<file path="config.mk">
export PLATFORM = ihp-sg13g2
export DESIGN_NAME = pred_init_ctrl
export DESIGN_NICKNAME = d
export VERILOG_FILES = /design/src/rtl/pred_pkg.sv /design/src/rtl/pred_init_ctrl.sv
export SDC_FILE = /design/constraint.sdc
export NUM_CORES = 1
export LEC_CHECK = 0
export ABC_AREA = 1
export ABC_CLOCK_PERIOD_IN_PS = 2100
export BUFFER_PORTS_ARGS = -buffer_cell sg13g2_buf_2
export CAP_MARGIN = 40
export CORE_ASPECT_RATIO = 1.75
export CORE_MARGIN = 18
export CORE_UTILIZATION = 40
export CTS_CLUSTER_DIAMETER = 200
export CTS_CLUSTER_SIZE = 7
export DETAILED_ROUTE_END_ITERATION = 16
export PLACE_DENSITY = 0.71
export SYNTH_ARGS = -nofsm -noshare
export SYNTH_HDL_FRONTEND = slang
export SYNTH_SLANG_ARGS = --single-unit
export TNS_END_PERCENT = 20
</file>
<file path="constraint.sdc">
create_clock -name clk -period 2.1 [get_ports clk]
set_clock_uncertainty 0.15 [all_clocks]
set_input_delay 0.21 -clock clk [delete_from_list [all_inputs] [get_ports clk]]
set_output_delay 0.21 -clock clk [all_outputs]
set_load 0.01 [all_outputs]
</file>
<file path="src/rtl/pred_pkg.sv">
// Shared types and defaults for the branch predictor table init sequencer.
// BHT encoding constants give callers names for the init values they drive.
package pred_pkg;
    localparam int DEPTH_DEF     = 256;
    localparam int ADDR_W_DEF    = 8;
    localparam int BTB_W_DEF     = 40;
    localparam int DRAIN_CYC_DEF = 4;

    localparam logic [1:0] BHT_STRONG_NT = 2'b00;
    localparam logic [1:0] BHT_WEAK_NT   = 2'b01;
    localparam logic [1:0] BHT_WEAK_T    = 2'b10;
    localparam logic [1:0] BHT_STRONG_T  = 2'b11;

    typedef enum logic [2:0] {
        ST_PREP,
        ST_SWEEP,
        ST_READY,
        ST_RUN,
        ST_DRAIN
    } state_t;
endpackage

</file>
<file path="src/rtl/pred_init_ctrl.sv">
// Sweeps the BTB/BHT with default values after reset or re-init request and
// only then lets the user run switch through to the PC start enable.
module pred_init_ctrl
    import pred_pkg::*;
#(
    parameter int DEPTH     = DEPTH_DEF,
    parameter int ADDR_W    = ADDR_W_DEF,   // must equal $clog2(DEPTH)
    parameter int BTB_W     = BTB_W_DEF,
    parameter int DRAIN_CYC = DRAIN_CYC_DEF
) (
    input  logic              clk,
    input  logic              rst,
    input  logic              init_req,
    input  logic              start_switch,
    input  logic [1:0]        bht_default,
    input  logic [BTB_W-1:0]  btb_default,
    output logic              tbl_we,
    output logic [ADDR_W-1:0] tbl_addr,
    output logic [1:0]        bht_init,
    output logic [BTB_W-1:0]  btb_init,
    output logic              fetch_en,
    output logic              busy,
    output logic              ready
);
    localparam int DCNT_W = (DRAIN_CYC > 1) ? $clog2(DRAIN_CYC) : 1;
    localparam logic [ADDR_W-1:0] LAST_ADDR  = ADDR_W'(DEPTH - 1);
    localparam logic [DCNT_W-1:0] LAST_DRAIN = DCNT_W'(DRAIN_CYC - 1);

    state_t             r_state, w_state_nxt;
    logic [ADDR_W-1:0]  r_cnt, w_cnt_nxt;
    logic [DCNT_W-1:0]  r_dcnt, w_dcnt_nxt;
    logic [1:0]         r_bht;
    logic [BTB_W-1:0]   r_btb;
    logic               w_latch;

    always_ff @(posedge clk or posedge rst) begin
        if (rst) begin
            r_state <= ST_PREP;
            r_cnt   <= '0;
            r_dcnt  <= '0;
            r_bht   <= '0;
            r_btb   <= '0;
        end else begin
            r_state <= w_state_nxt;
            r_cnt   <= w_cnt_nxt;
            r_dcnt  <= w_dcnt_nxt;
            if (w_latch) begin
                r_bht <= bht_default;
                r_btb <= btb_default;
            end
        end
    end

    // Counters default to zero so every SWEEP/DRAIN entry starts from 0.
    always_comb begin
        w_state_nxt = r_state;
        w_cnt_nxt   = '0;
        w_dcnt_nxt  = '0;
        w_latch     = 1'b0;
        case (r_state)
            ST_PREP: begin
                w_state_nxt = ST_SWEEP;
                w_latch     = 1'b1;
            end
            ST_SWEEP: begin
                if (init_req) begin
                    w_latch = 1'b1;
                end else if (r_cnt == LAST_ADDR) begin
                    w_state_nxt = ST_READY;
                end else begin
                    w_cnt_nxt = r_cnt + 1'b1;
                end
            end
            ST_READY: begin
                if (init_req) begin
                    w_state_nxt = ST_SWEEP;
                    w_latch     = 1'b1;
                end else if (start_switch) begin
                    w_state_nxt = ST_RUN;
                end
            end
            ST_RUN: begin
                if (init_req) begin
                    w_state_nxt = ST_DRAIN;
                end else if (!start_switch) begin
                    w_state_nxt = ST_READY;
                end
            end
            ST_DRAIN: begin
                if (r_dcnt == LAST_DRAIN) begin
                    w_state_nxt = ST_SWEEP;
                    w_latch     = 1'b1;
                end else begin
                    w_dcnt_nxt = r_dcnt + 1'b1;
                end
            end
            default: w_state_nxt = ST_PREP;
        endcase
    end

    // Outputs decode purely from registered state so reset drops them at once.
    assign tbl_we   = (r_state == ST_SWEEP);
    assign tbl_addr = tbl_we ? r_cnt : '0;
    assign bht_init = tbl_we ? r_bht : '0;
    assign btb_init = tbl_we ? r_btb : '0;
    assign fetch_en = (r_state == ST_RUN);
    assign busy     = (r_state == ST_PREP) || (r_state == ST_SWEEP) || (r_state == ST_DRAIN);
    assign ready    = (r_state == ST_READY) || (r_state == ST_RUN);
endmodule
</file>
<file path="ihp-sg13g2_excerpts/config.mk">
# Some lines of ihp-sg13g2/config.mk
# A value set with ?= is a default, which the design's own settings replace.
export DONT_USE_CELLS += \
sg13g2_lgcp_1 \
sg13g2_sighold \
sg13g2_slgcp_1 \
sg13g2_dfrbp_2
export IO_PLACER_V ?= Metal2
export IO_PLACER_H ?= Metal3
export CORE_MARGIN ?= 17.5
export PLACE_DENSITY ?= 0.65
export MIN_ROUTING_LAYER    ?= Metal2
export MAX_ROUTING_LAYER    ?= Metal5
</file>
<file path="ihp-sg13g2_excerpts/tech.lef">
# Some lines of ihp-sg13g2/lef/sg13g2_tech.lef
LAYER Metal1
  TYPE ROUTING ;
  DIRECTION HORIZONTAL ;
  PITCH 0.42 ;
  WIDTH 0.16 ;
END Metal1
LAYER Metal2
  TYPE ROUTING ;
  DIRECTION VERTICAL ;
  PITCH 0.48 ;
  WIDTH 0.20 ;
END Metal2
LAYER Metal3
  TYPE ROUTING ;
  DIRECTION HORIZONTAL ;
  PITCH 0.42 ;
  WIDTH 0.20 ;
END Metal3
LAYER Metal4
  TYPE ROUTING ;
  DIRECTION VERTICAL ;
  PITCH 0.48 ;
  WIDTH 0.20 ;
END Metal4
LAYER Metal5
  TYPE ROUTING ;
  DIRECTION HORIZONTAL ;
  PITCH 0.42 ;
  WIDTH 0.20 ;
END Metal5
# Some lines of ihp-sg13g2/lef/sg13g2_stdcell.lef
SITE CoreSite
  CLASS CORE ;
  SIZE 0.48 BY 3.78 ;
END CoreSite
</file>
<file path="ihp-sg13g2_excerpts/setRC.tcl">
# Some lines of ihp-sg13g2/setRC.tcl
# kohm/um and pF/um, for estimates until the routed wires are extracted.
set_layer_rc -layer Metal2 -resistance 2.53519E-03 -capacitance 1.69121E-04
set_layer_rc -layer Metal3 -resistance 1.54329E-03 -capacitance 1.82832E-04
set_layer_rc -layer Metal4 -resistance 6.31424E-04 -capacitance 1.66454E-04
set_layer_rc -layer Metal5 -resistance 6.84051E-04 -capacitance 8.57431E-05
set_wire_rc -signal -resistance 2.07259E-03 -capacitance 1.73072E-04
set_wire_rc -clock -resistance 2.48603E-03 -capacitance 1.44812E-04
</file>
<file path="ihp-sg13g2_excerpts/cells.lib">
/* An excerpt, not the whole library; the values are those that the flow read. It holds, for a
   selection of cell families, the type with the most instances after synthesis of the first run.
   Some cells of the worst setup path after layout of the first run are included. Some of that
   path's arcs have their delay table, with only the index points near the path's slews and loads.
   Other cells, attributes and tables are omitted. */
/* ihp-sg13g2/lib/sg13g2_stdcell_typ_1p20V_25C.lib */
library (sg13g2_stdcell_typ_1p20V_25C) {
  delay_model : table_lookup;
  capacitive_load_unit (1,pf);
  leakage_power_unit : "1pW";
  time_unit : "1ns";
  voltage_unit : "1V";
  nom_temperature : 25;
  nom_voltage : 1.2;
  operating_conditions (sg13g2_stdcell_typ_1p20V_25C) {
    process : 1;
    temperature : 25;
    voltage : 1.2;
  }
  lu_table_template (TIMING_DELAY_7x7ds1) {
    variable_1 : input_net_transition;
    variable_2 : total_output_net_capacitance;
  }
  cell (sg13g2_buf_1) {
    area : 7.2576;
    pin (X) {
      direction : "output";
      function : "A";
      timing () {
        related_pin : "A";
        timing_sense : positive_unate;
        timing_type : combinational;
        cell_fall (TIMING_DELAY_7x7ds1) {
          index_1 ("0.0966, 0.174");
          index_2 ("0.001, 0.0234, 0.039, 0.0648");
          values ( \
            "0.0854813, 0.142136, 0.177085, 0.234525", \
            "0.105421, 0.163464, 0.198522, 0.256115" \
          );
        }
      }
    }
    pin (A) {
      direction : "input";
      capacitance : 0.00226339;
      rise_capacitance : 0.00229273;
      fall_capacitance : 0.00223405;
    }
  }
  cell (sg13g2_buf_2) {
    area : 9.072;
    pin (X) {
      direction : "output";
      function : "A";
      timing () {
        related_pin : "A";
        timing_sense : positive_unate;
        timing_type : combinational;
        cell_rise (TIMING_DELAY_7x7ds1) {
          index_1 ("0.0186, 0.0966");
          index_2 ("0.001, 0.0468");
          values ( \
            "0.0560683, 0.126202", \
            "0.0935084, 0.164723" \
          );
        }
      }
    }
    pin (A) {
      direction : "input";
      capacitance : 0.00261926;
      rise_capacitance : 0.002663;
      fall_capacitance : 0.00257552;
    }
  }
  cell (sg13g2_dfrbpq_1) {
    area : 48.9888;
    cell_leakage_power : 510.516;
    pin (Q) {
      direction : "output";
      function : "IQ";
      timing () {
        related_pin : "CLK";
        timing_sense : non_unate;
        timing_type : rising_edge;
        cell_rise (TIMING_DELAY_7x7ds1) {
          index_1 ("0.0186, 0.0966, 0.174");
          index_2 ("0.0234, 0.039, 0.0648");
          values ( \
            "0.221556, 0.264872, 0.336742", \
            "0.259702, 0.303134, 0.374646", \
            "0.28525, 0.328671, 0.400172" \
          );
        }
      }
    }
    pin (CLK) {
      direction : "input";
      capacitance : 0.00276968;
      rise_capacitance : 0.00296935;
      fall_capacitance : 0.00253673;
    }
    pin (D) {
      direction : "input";
      capacitance : 0.00141962;
      rise_capacitance : 0.00140953;
      fall_capacitance : 0.00142972;
    }
    pin (RESET_B) {
      direction : "input";
      capacitance : 0.00508666;
      rise_capacitance : 0.00509659;
      fall_capacitance : 0.00507838;
    }
    ff (IQ,IQN) {
      clear : "RESET_B'";
      clocked_on : "CLK";
      next_state : "D";
    }
  }
  cell (sg13g2_inv_1) {
    area : 5.4432;
    cell_leakage_power : 63.0032;
    pin (Y) {
      direction : "output";
      function : "!(A)";
      timing () {
        related_pin : "A";
        timing_sense : negative_unate;
        timing_type : combinational;
        cell_fall (TIMING_DELAY_7x7ds1) {
          index_1 ("0.0966, 0.174");
          index_2 ("0.001, 0.0234, 0.039, 0.0648");
          values ( \
            "0.0396842, 0.11785, 0.155482, 0.21366", \
            "0.0504068, 0.151895, 0.196172, 0.259858" \
          );
        }
      }
    }
    pin (A) {
      direction : "input";
      capacitance : 0.00286745;
      rise_capacitance : 0.0029192;
      fall_capacitance : 0.00281571;
    }
  }
  cell (sg13g2_nor2_1) {
    area : 7.2576;
    cell_leakage_power : 82.9235;
    pin (Y) {
      direction : "output";
      function : "!(A+B)";
    }
    pin (A) {
      direction : "input";
      capacitance : 0.00304068;
      rise_capacitance : 0.00301218;
      fall_capacitance : 0.00306918;
    }
    pin (B) {
      direction : "input";
      capacitance : 0.00291906;
      rise_capacitance : 0.00299277;
      fall_capacitance : 0.00284534;
    }
  }
  cell (sg13g2_nor3_2) {
    area : 16.3296;
    pin (Y) {
      direction : "output";
      function : "!(A+B+C)";
      timing () {
        related_pin : "C";
        timing_sense : negative_unate;
        timing_type : combinational;
        cell_rise (TIMING_DELAY_7x7ds1) {
          index_1 ("0.0186, 0.0966");
          index_2 ("0.001, 0.0468");
          values ( \
            "0.0462979, 0.253526", \
            "0.0695274, 0.282839" \
          );
        }
      }
    }
    pin (A) {
      direction : "input";
      capacitance : 0.00575969;
      rise_capacitance : 0.00569391;
      fall_capacitance : 0.00582547;
    }
    pin (B) {
      direction : "input";
      capacitance : 0.0057518;
      rise_capacitance : 0.00575015;
      fall_capacitance : 0.00575344;
    }
    pin (C) {
      direction : "input";
      capacitance : 0.00557185;
      rise_capacitance : 0.00574315;
      fall_capacitance : 0.00540054;
    }
  }
}
</file>
# --- Cells and area after synthesis of the first run, for the excerpt's cell types ---
synth_cells_by_type:
  columns: ["lib_cell", "count", "area_um2"]
  rows:
  - ["nor2_1", 60, 435.5]
  - ["inv_1", 58, 315.7]
  - ["dfrbpq_1", 55, 2694.4]
  - ["buf_1", 5, 36.3]
  - ["buf_2", 4, 36.3]
  - ["nor3_2", 2, 32.7]
  - ["other types (14)", 129, 1154.0]
  - ["total", 313, 4704.7]

# --- Cell delays on the worst setup path of the routed design of the first run ---
# With extracted wires. A load is pins plus wire; the timer also models wire resistance, so a delay can differ from the table's value at that load.
layout_path_start:
  path_type: "reg2out"
  launch_clk_at_ns: 0.1762
layout_arcs:
  columns: ["lib_cell", "pins", "edge_in_out", "input_wire_delay_ns", "in_slew_ns", "fanout", "output_load_pF", "arc_delay_ns", "out_arrival_ns"]
  rows:
  - ["dfrbpq_1", "CLK -> Q", "rise -> rise", 0.0000, 0.0325, 7, 0.0294, 0.2446, 0.4208]
  - ["inv_1", "A -> Y", "rise -> fall", 0.0004, 0.1247, 2, 0.0103, 0.0794, 0.5006]
  - ["nor3_2", "C -> Y", "fall -> rise", 0.0001, 0.0566, 5, 0.0185, 0.1380, 0.6387]
  - ["inv_1", "A -> Y", "rise -> fall", 0.0000, 0.1489, 6, 0.0255, 0.1464, 0.7852]
  - ["buf_1", "A -> X", "fall -> fall", 0.0002, 0.1060, 8, 0.0424, 0.1870, 0.9723]
  - ["buf_1", "A -> X", "fall -> fall", 0.0006, 0.1364, 8, 0.0328, 0.1740, 1.1469]
  - ["nor2_1", "B -> Y", "fall -> rise", 0.0003, 0.1078, 1, 0.0063, 0.0952, 1.2424]
  - ["buf_2", "A -> X", "rise -> rise", 0.0001, 0.0821, 1, 0.0123, 0.1041, 1.3466]
layout_path_end:
  arrival_time_ns: 1.3467
  required_time_ns: 1.7400
  path_slack_ns: 0.3933

==> results of run 1 <==
## cells by family (layout without fill, tap and decap cells)
logic type                after synthesis  after routing  share of synthesized area [%]
and+or+nand+nor                       136            136                           22.4
buffers and inverters                  73            197                           10.7
DFF                                    55             55                           57.3
AOI/OAI and AO/OA                      48             48                           9.33
xor gates and xnor gates                1              1                          0.309
## routing by layer
metal   GRT usage, %  share of wire (%)
Metal5             0                  0
Metal4             0                1.2
Metal3          8.33                 39
Metal2          18.3                 60
## flip-flops by register name, summed over array words and instances (netlist names)
signal / cells
r_bht: 2
r_state: 3
r_btb: 40
r_dcnt: 2
r_cnt: 8
## stage by stage
stage | hold slack (ns) | area, µm²
finish | 0.0444 | 5860
global route | 0.0337 | 5860
CTS | 0.0366 | 5860
detailed placement | 0.138 | 5640
global placement | 0.135 | 5640
floorplan | 0.118 | 4700
## power groups by stage
stage	combinational, W	sequential, W	clock [W]
finish	0.00140	0.00213	0.000557
global route	0.00161	0.00215	0.000608
CTS	0.00143	0.00213	0.000569
detailed placement	0.00142	0.00214	0
global placement	0.00138	0.00214	0
floorplan	0.000994	0.00212	0
## area by class of cell
type,count,area (µm²)
fill,695,5560
multi-input combinational,185,1510
inverter,58,316
clock buffer,9,212
clock inverter,1,5.44
timing repair buffer,129,1120
sequential,55,2690
## final timing paths
kind,cells past startpoint,from,to
min in group asynchronous,2,rst,r_cnt[6]$_DFF_PP0_
hold reg to reg,1,r_cnt[0]$_DFF_PP0_,r_cnt[0]$_DFF_PP0_
setup / recovery,7,r_state[0]$_DFFE_PP0P_,btb_init[16]
max in group asynchronous,4,rst,r_btb[7]$_DFFE_PP0P_
setup reg to reg,9,r_state[0]$_DFFE_PP0P_,r_btb[14]$_DFFE_PP0P_
hold / removal,3,btb_default[30],r_btb[30]$_DFFE_PP0P_
## worst max-delay path, stage by stage, from the launching register on
cell      delay, ns
dfrbpq_1       0.24
inv_1          0.08
nor3_2         0.14
inv_1          0.15
buf_1          0.19
buf_1          0.17
nor2_1         0.10
buf_2          0.10
## cell usage in the layout (no fill, tap or decap), drive strengths merged, types with 3 or more instances in the layout
cell type,instances
buf,138
nor2,60
inv,59
dfrbpq,55
nand2,53
o21ai,44
nor3,12
nor2b,5
nand3,4
a21oi,3
==> impl_metrics.csv, run 1 <==
group,metric,value,unit
pwr,p_total,0.00409,W
die,rows,37,
synth,yosys_most_used_dff,"dfrbpq_1",
global_routing,grt_antenna_before_repair,0,
run,cap_violations,0,
critical_path,path_class,"flop to primary output",
routing,wl_metal2,5.69,mm
routing,drc,0,
die,core_area,11400,µm²
cells_and_area,drive_above_1_share,26.1,%
cells_and_area,final_nets,484,
clock_network,hold_buffers,0,
critical_path,worstSetupEndpointType,"primary output",
sta,setup_viol,0,
placed_design,dp.cells,427,
synth,synth.cell_area,4700,µm²
critical_path,crit_required,1.74,ns
die,nWellTaps,0,
synth,netlist_top_cells_count,"60 x nor2_1, 58 x inv_1, 55 x dfrbpq_1",
synth,synth_area_leaders,"dfrbpq_1 57%, nor2_1 9.3%, o21ai_1 8.5%",
die,pin_count,100,
routing,drt_iter0_markers,103,
cells_and_area,diodes,0,
global_routing,grt_use_total,6.31,%
pwr,pwr-share-comb,34.3,%
sta,timing.fmax,586,MHz
synth,ys_ff_latch,55,
sta,finalSetupTns,0,ns
clock_network,cts_tree,"done",
placed_design,dp_hpwl,7.75,mm
routing,wl_metal3,3.67,mm
cells_and_area,fin_util,51.3,%
die,fp.dieArea,21200,µm²
synth,netlist.area_leader.share,57.3,%
clock_network,clk_pin_slew,0.03,ns
global_routing,globalRouteOverflowTotal,0,
synth,synth_warnings,1,
sta,post-route-period-util,81.3,%
synth,ys_types,20,
global_routing,first_global_vias,2214,
die,die_x,118,µm
routing,ant_nets,0,
hold_path,hp-class,"primary input to flop",
clock_network,cts.sinks,55,
synth,synth_top_area_cell,"dfrbpq_1",
sta,period_minus_slack,1.71,ns
sta,grt_setup_unrepaired,"no",
pwr,max-vdd-ir-drop,3.66,mV
critical_path,start_kind,"flop",
outcome,status,"complete, no violations",
global_routing,grt_pass1_wl,14.5,mm
clock_network,cts_resized,0,
synth,syn_area_per_cell,15.0,µm²
cells_and_area,stdcell_count,437,
routing,wl,9.46,mm
routing,vias_per_cell,5.03,
clock_network,clock_path_buffers,2,
sta,tightest_slew,0.240,ns
clock_network,post-cts-setup-buffer-count,0,
routing,routed-wl-metal4,110,µm
synth,ys_seq_area_share,57.3,%
sta,slew_violations,0,
sta,setup_slack,0.393,ns
cells_and_area,area_delta_synth_final,24.5,%
critical_path,critPathMaxFanout,8,
pwr,netSwitchingPower,0.00121,W
sta,relSlewSlack,90.4,%
clock_network,ctsRootBufferMaster,"buf_8",
synth,syn-num-nets,359,
pwr,p_leak,373,nW
synth,synthCells,313,
pwr,clkPwrFrac,13.6,%
pwr,powerDensity,698,nW/µm²
die,die_h,179,µm
pwr,internal_power,0.00288,W
clock_network,cts_buffers,9,
routing,avgRoutedWirePerCell,21.7,µm
placed_design,place_congestion,0.519,
sta,hold_viol_final,0,
pwr,p_sw_share,29.5,%
placed_design,place_ws,0.564,ns
global_routing,grt_max_degree,9,
die,start_util,41.2,%
routing,vias,2198,
sta,drv_fanout,0,
clock_network,insertion_delay,0.18,ns
clock_network,htree_levels,3,
placed_design,portBuffers,99,
critical_path,r2r_setup_slack,0.57,ns
synth,yosys.cell_count.top_type,"nor2_1",
critical_path,crit_arrival,1.35,ns
routing,drt_pre_antenna_iters,4,
pwr,seqPwrFrac,52.1,%
No activity file was read; power rests on OpenSTA's default activity.
==> run 2: changes to the inputs <==
- ABC_CLOCK_PERIOD_IN_PS: 2100 -> 1500
- PLACE_DENSITY: 0.71 -> 0.74
- clock period: 2.1 -> 1.5 ns (I/O delays scaled with it)
==> impl_metrics.csv, run 2 (synthesized netlist as in run 1, its figures left out) <==
group,metric,value,unit
run,cap_violations,0,
cells_and_area,nFillCells,640,
critical_path,cpPeakStageDelay,0.22,ns
placed_design,dp.cells,435,
clock_network,ctsRootBufferMaster,"buf_8",
cells_and_area,layout_commonest_cell,"buf_2",
placed_design,dp_hpwl,7.86,mm
placed_design,portBuffers,99,
cells_and_area,area_delta_synth_final,39.8,%
routing,vias,2433,
routing,wl_metal3,3.80,mm
cells_and_area,drive_above_1_share,26.0,%
critical_path,cp.buffers_inverters,5,
clock_network,cts.sinks,55,
pwr,powerDensity,907,nW/µm²
die,fp.dieArea,21200,µm²
clock_network,cts_buffers,9,
cells_and_area,final_nets,531,
global_routing,grt_use_total,6.89,%
global_routing,globalRouteOverflowTotal,0,
clock_network,htree_levels,3,
pwr,max-vdd-ir-drop,6.21,mV
routing,drt_pre_antenna_iters,4,
die,pin_count,100,
pwr,p_leak,346,nW
sta,tightest_slew,0.213,ns
sta,hold_viol_final,0,
critical_path,path_class,"flop to primary output",
routing,vias_per_cell,5.03,
outcome,status,"complete, no violations",
pwr,p_total,0.00597,W
die,core_area,11400,µm²
sta,post-route-period-util,93.7,%
routing,wl,10.4,mm
sta,relSlewSlack,91.5,%
sta,slew_violations,0,
routing,wl_metal2,6.44,mm
die,die_h,179,µm
routing,ant_nets,0,
sta,period_minus_slack,1.41,ns
critical_path,crit_required,1.20,ns
critical_path,worstSetupEndpointType,"primary output",
sta,setup_viol,0,
global_routing,grt_max_degree,9,
cells_and_area,top_register,"r_btb",
cells_and_area,stdcell_count,484,
die,die_x,118,µm
hold_path,hp-class,"primary input to flop",
placed_design,postPlaceCellArea,5720,µm²
routing,drc,0,
die,rows,37,
sta,fin_hold_ws,0.00459,ns
critical_path,r2r_setup_slack,0.13,ns
sta,timing.fmax,711,MHz
routing,routed-wl-metal4,157,µm
placed_design,place_congestion,0.506,
clock_network,clock_path_buffers,2,
global_routing,grt_antenna_before_repair,0,
cells_and_area,largest_register_ffs,40,
clock_network,insertion_delay,0.17,ns
die,nWellTaps,0,
cells_and_area,reg.largest.list,"r_btb: 40 flops, r_cnt: 8 flops, r_state: 3 flops",
cells_and_area,final_area,6580,µm²
cells_and_area,final_cell_mix,"107 x buf_2, 59 x inv_1, 59 x nor2_1",
global_routing,first_global_vias,2487,
critical_path,critical_path.top_delay_family,"buffers and inverters",
critical_path,crit_path_top_delay_cell,"dfrbpq_2",
critical_path,critPathMaxFanout,8,
clock_network,cts_tree,"done",
critical_path,crit_arrival,1.11,ns
sta,drv_fanout,0,
clock_network,clk_pin_slew,0.03,ns
critical_path,cp_cell_sequence,"inv_1 > nor3_2 > inv_1 > buf_4 > buf_2 > nor2_1 > buf_2",
cells_and_area,diodes,0,
routing,drt_iter0_markers,87,
routing,avgRoutedWirePerCell,21.5,µm
critical_path,start_kind,"flop",
global_routing,grt_pass1_wl,16.0,mm
die,start_util,41.2,%
run 2: changes by cell type in the layout (fill, tap and decap cells not counted), sizes merged:
cell and change:
buf +11, dlygate4sd3 +36
run 2: where the power goes:
group	internal, W	switching (W)	total (W)
combinational	0.000891	0.00131	0.00221
sequential	0.00287	0.000126	0.00299
clock	0.000443	0.000325	0.000769
run 2: metrics by stage:
| stage | util, % | setup slack [ns] | TNS [ns] |
|---|---|---|---|
| finish | 57.6 | 0.0944 | 0 |
| global route | 57.6 | -0.0174 | -0.0451 |
| CTS | 57.0 | -0.0293 | -0.291 |
| detailed placement | 50.1 | 0.132 | 0 |
| global placement | 50.1 | 0.203 | 0 |
| floorplan | - | 0.0285 | 0 |
run 2: worst paths after layout:
path                                        start                     to  cells after the start
max                        r_state[0]$_DFFE_PP0P_            btb_init[6]                      7
min                               btb_default[14]  r_btb[14]$_DFFE_PP0P_                      3
max reg2reg                r_state[0]$_DFFE_PP0P_  r_btb[37]$_DFFE_PP0P_                      9
min reg2reg                  r_btb[5]$_DFFE_PP0P_   r_btb[5]$_DFFE_PP0P_                      2
max in group asynchronous                     rst  r_btb[18]$_DFFE_PP0P_                      4
min in group asynchronous                     rst  r_btb[37]$_DFFE_PP0P_                      2
run 2: cell type report:
class                           instances  area [µm²]  share of cell area (%)
Clock buffer                            9         212                    3.23
Timing Repair Buffer                  176        1840                    27.9
Sequential cell                        55        2700                    41.0
Multi-Input combinational cell        185        1510                    23.0
Clock inverter                          1        5.44                  0.0828
Inverter                               58         316                    4.80
run 2: worst reg2reg max path: cells and delay by family, from the launching register on:
| kind | cells | stage delay [ns] |
|---|---|---|
| flops | 1 | 0.22 |
| compound gates | 2 | 0.10 |
| simple gates | 3 | 0.30 |
| buf+inv | 4 | 0.46 |
run 2: timing repair:
action                     4_1_cts  5_1_grt
setup endpoints to repair       38       43
setup buffers                    0        3
pin swaps                        0        1
hold endpoints to repair        34        2
resized for setup                3        7
hold buffers                    34        2
run 2: metal layers:
layer	track usage [%]	share of wire (%)
Metal2	20.0	62
Metal4	0	1.5
Metal3	9.08	37
Metal5	0	0
==> run 3: changes to the inputs <==
- ABC_CLOCK_PERIOD_IN_PS: 1500 -> 1600
- PLACE_DENSITY: 0.74 -> 0.71
- clock period: 1.5 -> 1.6 ns (I/O delays scaled with it)
==> impl_metrics.csv, run 3 (synthesized netlist as in run 1, its figures left out) <==
group,metric,value,unit
cells_and_area,reg.largest.list,"r_btb: 40 flops, r_cnt: 8 flops, r_state: 3 flops",
sta,post-route-period-util,90.2,%
cells_and_area,largest_register_ffs,40,
sta,slew_violations,0,
sta,hold_viol_final,0,
global_routing,grt_max_degree,9,
hold_path,hp-start,"btb_default[5]",
clock_network,cts_buffers,9,
sta,relSlewSlack,90.5,%
sta,drv_fanout,0,
die,nWellTaps,0,
routing,wl_metal3,3.74,mm
global_routing,grt_use_total,6.82,%
global_routing,globalRouteOverflowTotal,0,
die,die_x,118,µm
critical_path,crit_arrival,1.13,ns
global_routing,grt_antenna_before_repair,0,
die,die_h,179,µm
sta,timing.fmax,693,MHz
critical_path,r2r-start,"r_state[0]$_DFFE_PP0P_",
placed_design,place_congestion,0.528,
cells_and_area,stdcell_count,472,
clock_network,htree_levels,3,
critical_path,startpoint,"r_state[0]$_DFFE_PP0P_",
routing,drc,0,
clock_network,cts.sinks,55,
routing,ant_nets,0,
routing,vias_per_cell,5.01,
die,fp.dieArea,21200,µm²
cells_and_area,top_register,"r_btb",
die,rows,37,
global_routing,grt_pass1_wl,15.8,mm
sta,finalSetupTns,0,ns
cells_and_area,final_cell_mix,"110 x buf_2, 60 x nor2_1, 58 x inv_1",
clock_network,ctsRootBufferMaster,"buf_8",
cells_and_area,area_delta_synth_final,36.2,%
critical_path,path_class,"flop to primary output",
routing,drt_iter0_markers,111,
die,pin_count,100,
placed_design,dp.cells,434,
placed_design,portBuffers,99,
clock_network,cts_tree,"done",
critical_path,critPathMaxFanout,7,
cells_and_area,fin_util,56.2,%
routing,drt_pre_antenna_iters,4,
pwr,max-vdd-ir-drop,6.19,mV
routing,routed-wl-metal4,195,µm
cells_and_area,layout_commonest_cell,"buf_2",
cells_and_area,drive_above_1_share,27.1,%
sta,period_minus_slack,1.44,ns
placed_design,dp_hpwl,7.98,mm
routing,avgRoutedWirePerCell,21.6,µm
sta,setup_viol,0,
global_routing,first_global_vias,2418,
pwr,powerDensity,864,nW/µm²
cells_and_area,diodes,0,
cells_and_area,final_nets,519,
pwr,p_total,0.00554,W
critical_path,worstSetupEndpointType,"primary output",
routing,wl,10.2,mm
outcome,status,"complete, no violations",
critical_path,start_kind,"flop",
routing,highest-signal-layer,"Metal4",
pwr,p_leak,355,nW
sta,fin_hold_ws,0.00798,ns
die,start_util,41.2,%
critical_path,crit_required,1.29,ns
routing,wl_metal2,6.28,mm
run,cap_violations,0,
clock_network,clock_path_buffers,2,
hold_path,hp-class,"primary input to flop",
sta,grt_setup_unrepaired,"no",
die,core_area,11400,µm²
routing,vias,2366,
clock_network,clk_pin_slew,0.03,ns
sta,tightest_slew,0.238,ns
clock_network,insertion_delay,0.17,ns
run 3: power by group:
part | internal [W] | switching, W
sequential | 0.00269 | 0.000115
clock | 0.000416 | 0.000314
combinational | 0.000798 | 0.00121
run 3: what timing repair did:
action | CTS | global route
endpoints found under the setup margin | 13 | 45
setup buffers | 0 | 1
pin swaps | 0 | 1
resized for setup | 1 | 3
hold buffers | 25 | 2
endpoints found under the hold margin | 25 | 2
run 3: path summary, 6_finish.rpt:
| check | endpoint | cells after the start | slack (ns) |
|---|---|---|---|
| max reg2reg | r_btb[24]$_DFFE_PP0P_ | 8 | 0.19 |
| min | r_btb[5]$_DFFE_PP0P_ | 3 | 0.008 |
| min in group asynchronous | r_btb[37]$_DFFE_PP0P_ | 2 | 0.21 |
| max in group asynchronous | r_btb[12]$_DFFE_PP0P_ | 4 | 0.75 |
| min reg2reg | r_cnt[0]$_DFF_PP0_ | 1 | 0.14 |
| max | btb_init[30] | 7 | 0.16 |
run 3: routing by layer:
layer,vias up,track usage (%)
Metal1,1314,-
Metal2,1016,20.1
Metal3,36,8.75
Metal4,0,0
Metal5,-,0
run 3: area by class of cell:
cell class              instances  area, µm²
clock buffers                   9        212
clock inverters                 1       5.44
fillers                       638       5000
inverters                      58        321
multi-input cells             185       1510
flip-flops and latches         55       2700
repair buffers                164       1670
run 3: stage by stage:
step | instance area (µm²) | setup WS (ns)
2_1_floorplan | 4700 | 0.119
3_3_place_gp | 5730 | 0.252
3_5_place_dp | 5730 | 0.183
4_1_cts | 6360 | 0.0486
5_1_grt | 6410 | 0.0515
6_report | 6410 | 0.157
run 3: critical path: stages, from the launching register on:
cell and delay, ns:
dfrbpq_2 0.22, inv_1 0.07, nor3_2 0.17, inv_4 0.09
buf_4 0.11, buf_2 0.11, nor2_1 0.07, buf_2 0.10
